<file path="src/rtl/tri_wave.sv">
// Registered triangle-wave lookup: maps a 16-bit phase address to a triangle
// sample with one cycle of latency. Pure arithmetic, no internal phase state.
module tri_wave #(
  parameter int SIGNED_OUT = 0,
  parameter int AMP_SHIFT  = 0
) (
  input  logic        i_clk,
  input  logic        i_rst_n,
  input  logic [15:0] i_addr,
  output logic [15:0] o_data
);

  // No handshake: an address is accepted every cycle and its sample appears
  // on o_data after the next rising edge, independent of earlier addresses.

  logic [15:0] w_u;
  logic [15:0] w_s;
  logic [15:0] w_o;
  logic [15:0] r_data;

  // Falling half mirrors the rising half so peak and trough each hold for two
  // addresses and the 0xFFFF -> 0x0000 wrap is seamless.
  always_comb begin
    w_u = '0;
    if (i_addr[15]) begin
      w_u = {~i_addr[14:0], 1'b0};
    end else begin
      w_u = {i_addr[14:0], 1'b0};
    end
  end

  always_comb begin
    w_s = w_u;
    w_o = '0;
    if (SIGNED_OUT != 0) begin
      w_s = {~w_u[15], w_u[14:0]};
      w_o = $signed(w_s) >>> AMP_SHIFT;
    end else begin
      w_o = w_s >> AMP_SHIFT;
    end
  end

  always_ff @(posedge i_clk or negedge i_rst_n) begin
    if (!i_rst_n) begin
      r_data <= '0;
    end else begin
      r_data <= w_o;
    end
  end

  assign o_data = r_data;

endmodule

</file>
<file path="config.mk">
export PLATFORM = asap7
export DESIGN_NAME = tri_wave
export DESIGN_NICKNAME = d
export VERILOG_FILES = /design/src/rtl/tri_wave.sv
export SDC_FILE = /design/constraint.sdc
export NUM_CORES = 1
export LEC_CHECK = 0
export BUFFER_PORTS_ARGS = -buffer_cell BUFx2_ASAP7_75t_R
export CORE_MARGIN = 1
export CORE_UTILIZATION = 42
export CORNER = BC
export DETAILED_ROUTE_END_ITERATION = 12
export PLACE_DENSITY_LB_ADDON = 0.2
export SYNTH_ARGS = -nofsm -noshare
export SYNTH_HDL_FRONTEND = slang
export SYNTH_SLANG_ARGS = --single-unit
</file>
<file path="constraint.sdc">
# times in ps, capacitances in fF
create_clock -name i_clk -period 80 [get_ports i_clk]
set_input_delay 12 -clock i_clk [delete_from_list [all_inputs] [get_ports i_clk]]
set_output_delay 12 -clock i_clk [all_outputs]
set_load 2 [all_outputs]
</file>
==> flow_summary.toml <==
[yosys]
syn_area_um2 = 9.46
syn_inst = 50
yosysTopAreaCell = "DFFASRHQNx1"
synth.area.top_cells = "DFFASRHQNx1, XOR2x1, XOR2x2"
synth_seq_cells = 15
async_reset_ff_frac = 1.00
netlist-cell-type-count = 9
synth_top_area_share = 0.601
avgSynthCellArea_um2 = 0.189
yosysSeqAreaShare = 0.601
yosysWarnings = 1
synth_common_cells = "DFFASRHQNx1, INVx1, XOR2x1"
ys.flop_type = "DFFASRHQNx1"

[setup_path]
startpoint = "o_data[15]"
crit_fanout = 1
endpoint_kind = "output pin"
cp.arrival_ps = 95
startpoint_type = "flop"
crit_required_ps = 68
worstSetupPathType = "reg2out"

[timing]
setup_viol = 15
max_freq_mhz = 9340
fin_crit_sh = 1.34
rsz0062_at_grt = "true"
max_slew_margin = 0.856
hold_viol = 0
fin_setup_tns_ps = -378
drv_slew = 0
finalCriticalPeriod_ps = 107
max_slew.worst_pin.slew_ps = 46.2
setup_slack_ps = -27.1

[floorplanning]
die_h_um = 6.75
rows = 17
core-area_um2 = 21.6
dieArea_um2 = 45.5
dieWidth_um = 6.75
io_pins = 34
initial_core_util = 0.439

[final_layout]
layout.nets = 145
largest_register_ffs = 15
antenna_cells = 0
drive_above_1_share = 0.556
syn2layout_area_growth_pct = 65.2
final_cell_area_um2 = 15.6
multiInputGateArea_um2 = 2.55
seqCellArea_um2 = 5.69
fill_cells = 128

[pwr]
p_int_uw = 445
total_power_uw = 618
pwr-share-seq = 0.444
leakagePower_uw = 0.00767
pwr_density_cell_nw_per_um2 = 39500
p_switching_uw = 173
swShare = 0.280
irDropWorstVdd_v = 0.0148
power_frac_comb = 0.308
power.clock.fraction = 0.247

[clock_network]
cts_buffers = 3
htreeDepth = 1
clockRootBuffer = "BUFx2"
cts.sinks = 15
cts_tree = "done"
cts_buffer_depth = 2
cts.clk_slew.worst_paths_ps = 19
cts_setup_buffers = 0

[worst_hold_path]
hp-class = "in2reg"
hold_start = "i_addr[0]"

[route]
vias = 630
drt-vias-per-instance = 3.94
routed_wl_um = 148
wl_per_cell_um = 0.925
drt_first_pass_iters = 2
drtAntennaViolNets = 0
drt_iter0_drc = 8
drc = 0

[grt]
grt_use_m4 = 0.0231
grt_max_degree = 16
grt_overflow = 0
top_usage_layer = "M3"
grt_pass1_vias = 709
grt_pass1_wl_um = 265
grt_usage = 0.0495
grt_use_m2 = 0.0728
m3_usage = 0.103

[placed_design]
place.port_buffers = 32
dpl.hpwl_um = 117
detailed_place.area_um2 = 13.2
dp_slack_ps = -5.80
gp_congestion = 0.468

[run_status]
violations = "setup timing"
status = "finished, violations left"

[flow_run]
drv_cap = 0
-- critical path, cell delays in order (launching register included) --
cell	delay, ps
DFFASRHQNx1	42
INVx1	8
BUFx3	14
-- metal layers --
layer | up-vias | wire length [µm]
M1 | 252 | -
M2 | 310 | 32
M7 | - | 0
M4 | 27 | 17
M6 | 0 | 0
M3 | 41 | 78
M5 | 0 | 19
-- through the flow --
step / cells / hold slack (ps) / utilization
global route: 160 / 4.44 / 0.725
finish: 160 / 6.25 / 0.725
floorplan: 64 / -4.90 / -
global placement: 129 / 16.7 / 0.610
detailed placement: 129 / 17.0 / 0.610
CTS: 160 / 5.84 / 0.725
-- cells by family after synthesis --
group / count (synthesis) / synth area share
XOR/XNOR: 15 / 0.270
buffers and inverters: 18 / 0.120
flip-flops: 15 / 0.601
other: 2 / 0.00924
-- power by group through the flow --
stage / clock (µW) / sequential, µW / combinational [µW]
2_1_floorplan: 0 / 280 / 90.7
3_3_place_gp: 0 / 281 / 150
3_5_place_dp: 0 / 281 / 151
4_1_cts: 156 / 275 / 192
5_1_grt: 165 / 276 / 200
6_report: 153 / 275 / 191
-- what timing repair did --
action / 4_1_cts / 5_1_grt
endpoints found under the hold margin: 30 / 0
gates resized for setup: 15 / 0
endpoints found under the setup margin: 15 / 15
hold buffers: 27 / 0
-- layout by cell type, fill, tap and decap left out --
cell type,instances
BUFx3,16
TIELOx1,1
XOR2x1,10
INVx1,15
XOR2x2,5
DFFASRHQNx1,15
BUFx2,48
BUFx6f,1
TIEHIx1,15
-- cell type report --
cell class / count / area share
clock buffers: 4 / 0.0187
well taps: 34 / 0.0634
repair buffers: 61 / 0.304
multi-input cells: 15 / 0.163
flip-flops and latches: 15 / 0.364
inverters: 15 / 0.0420
tie cells: 16 / 0.0448
-- final timing paths --
check                      cells after the start         end
max                                            2  o_data[15]
min                                            3   o_data[1]
max in group asynchronous                      3  o_data[14]
min in group asynchronous                      3  o_data[11]
Note: power is estimated with default switching activity, not from simulation.
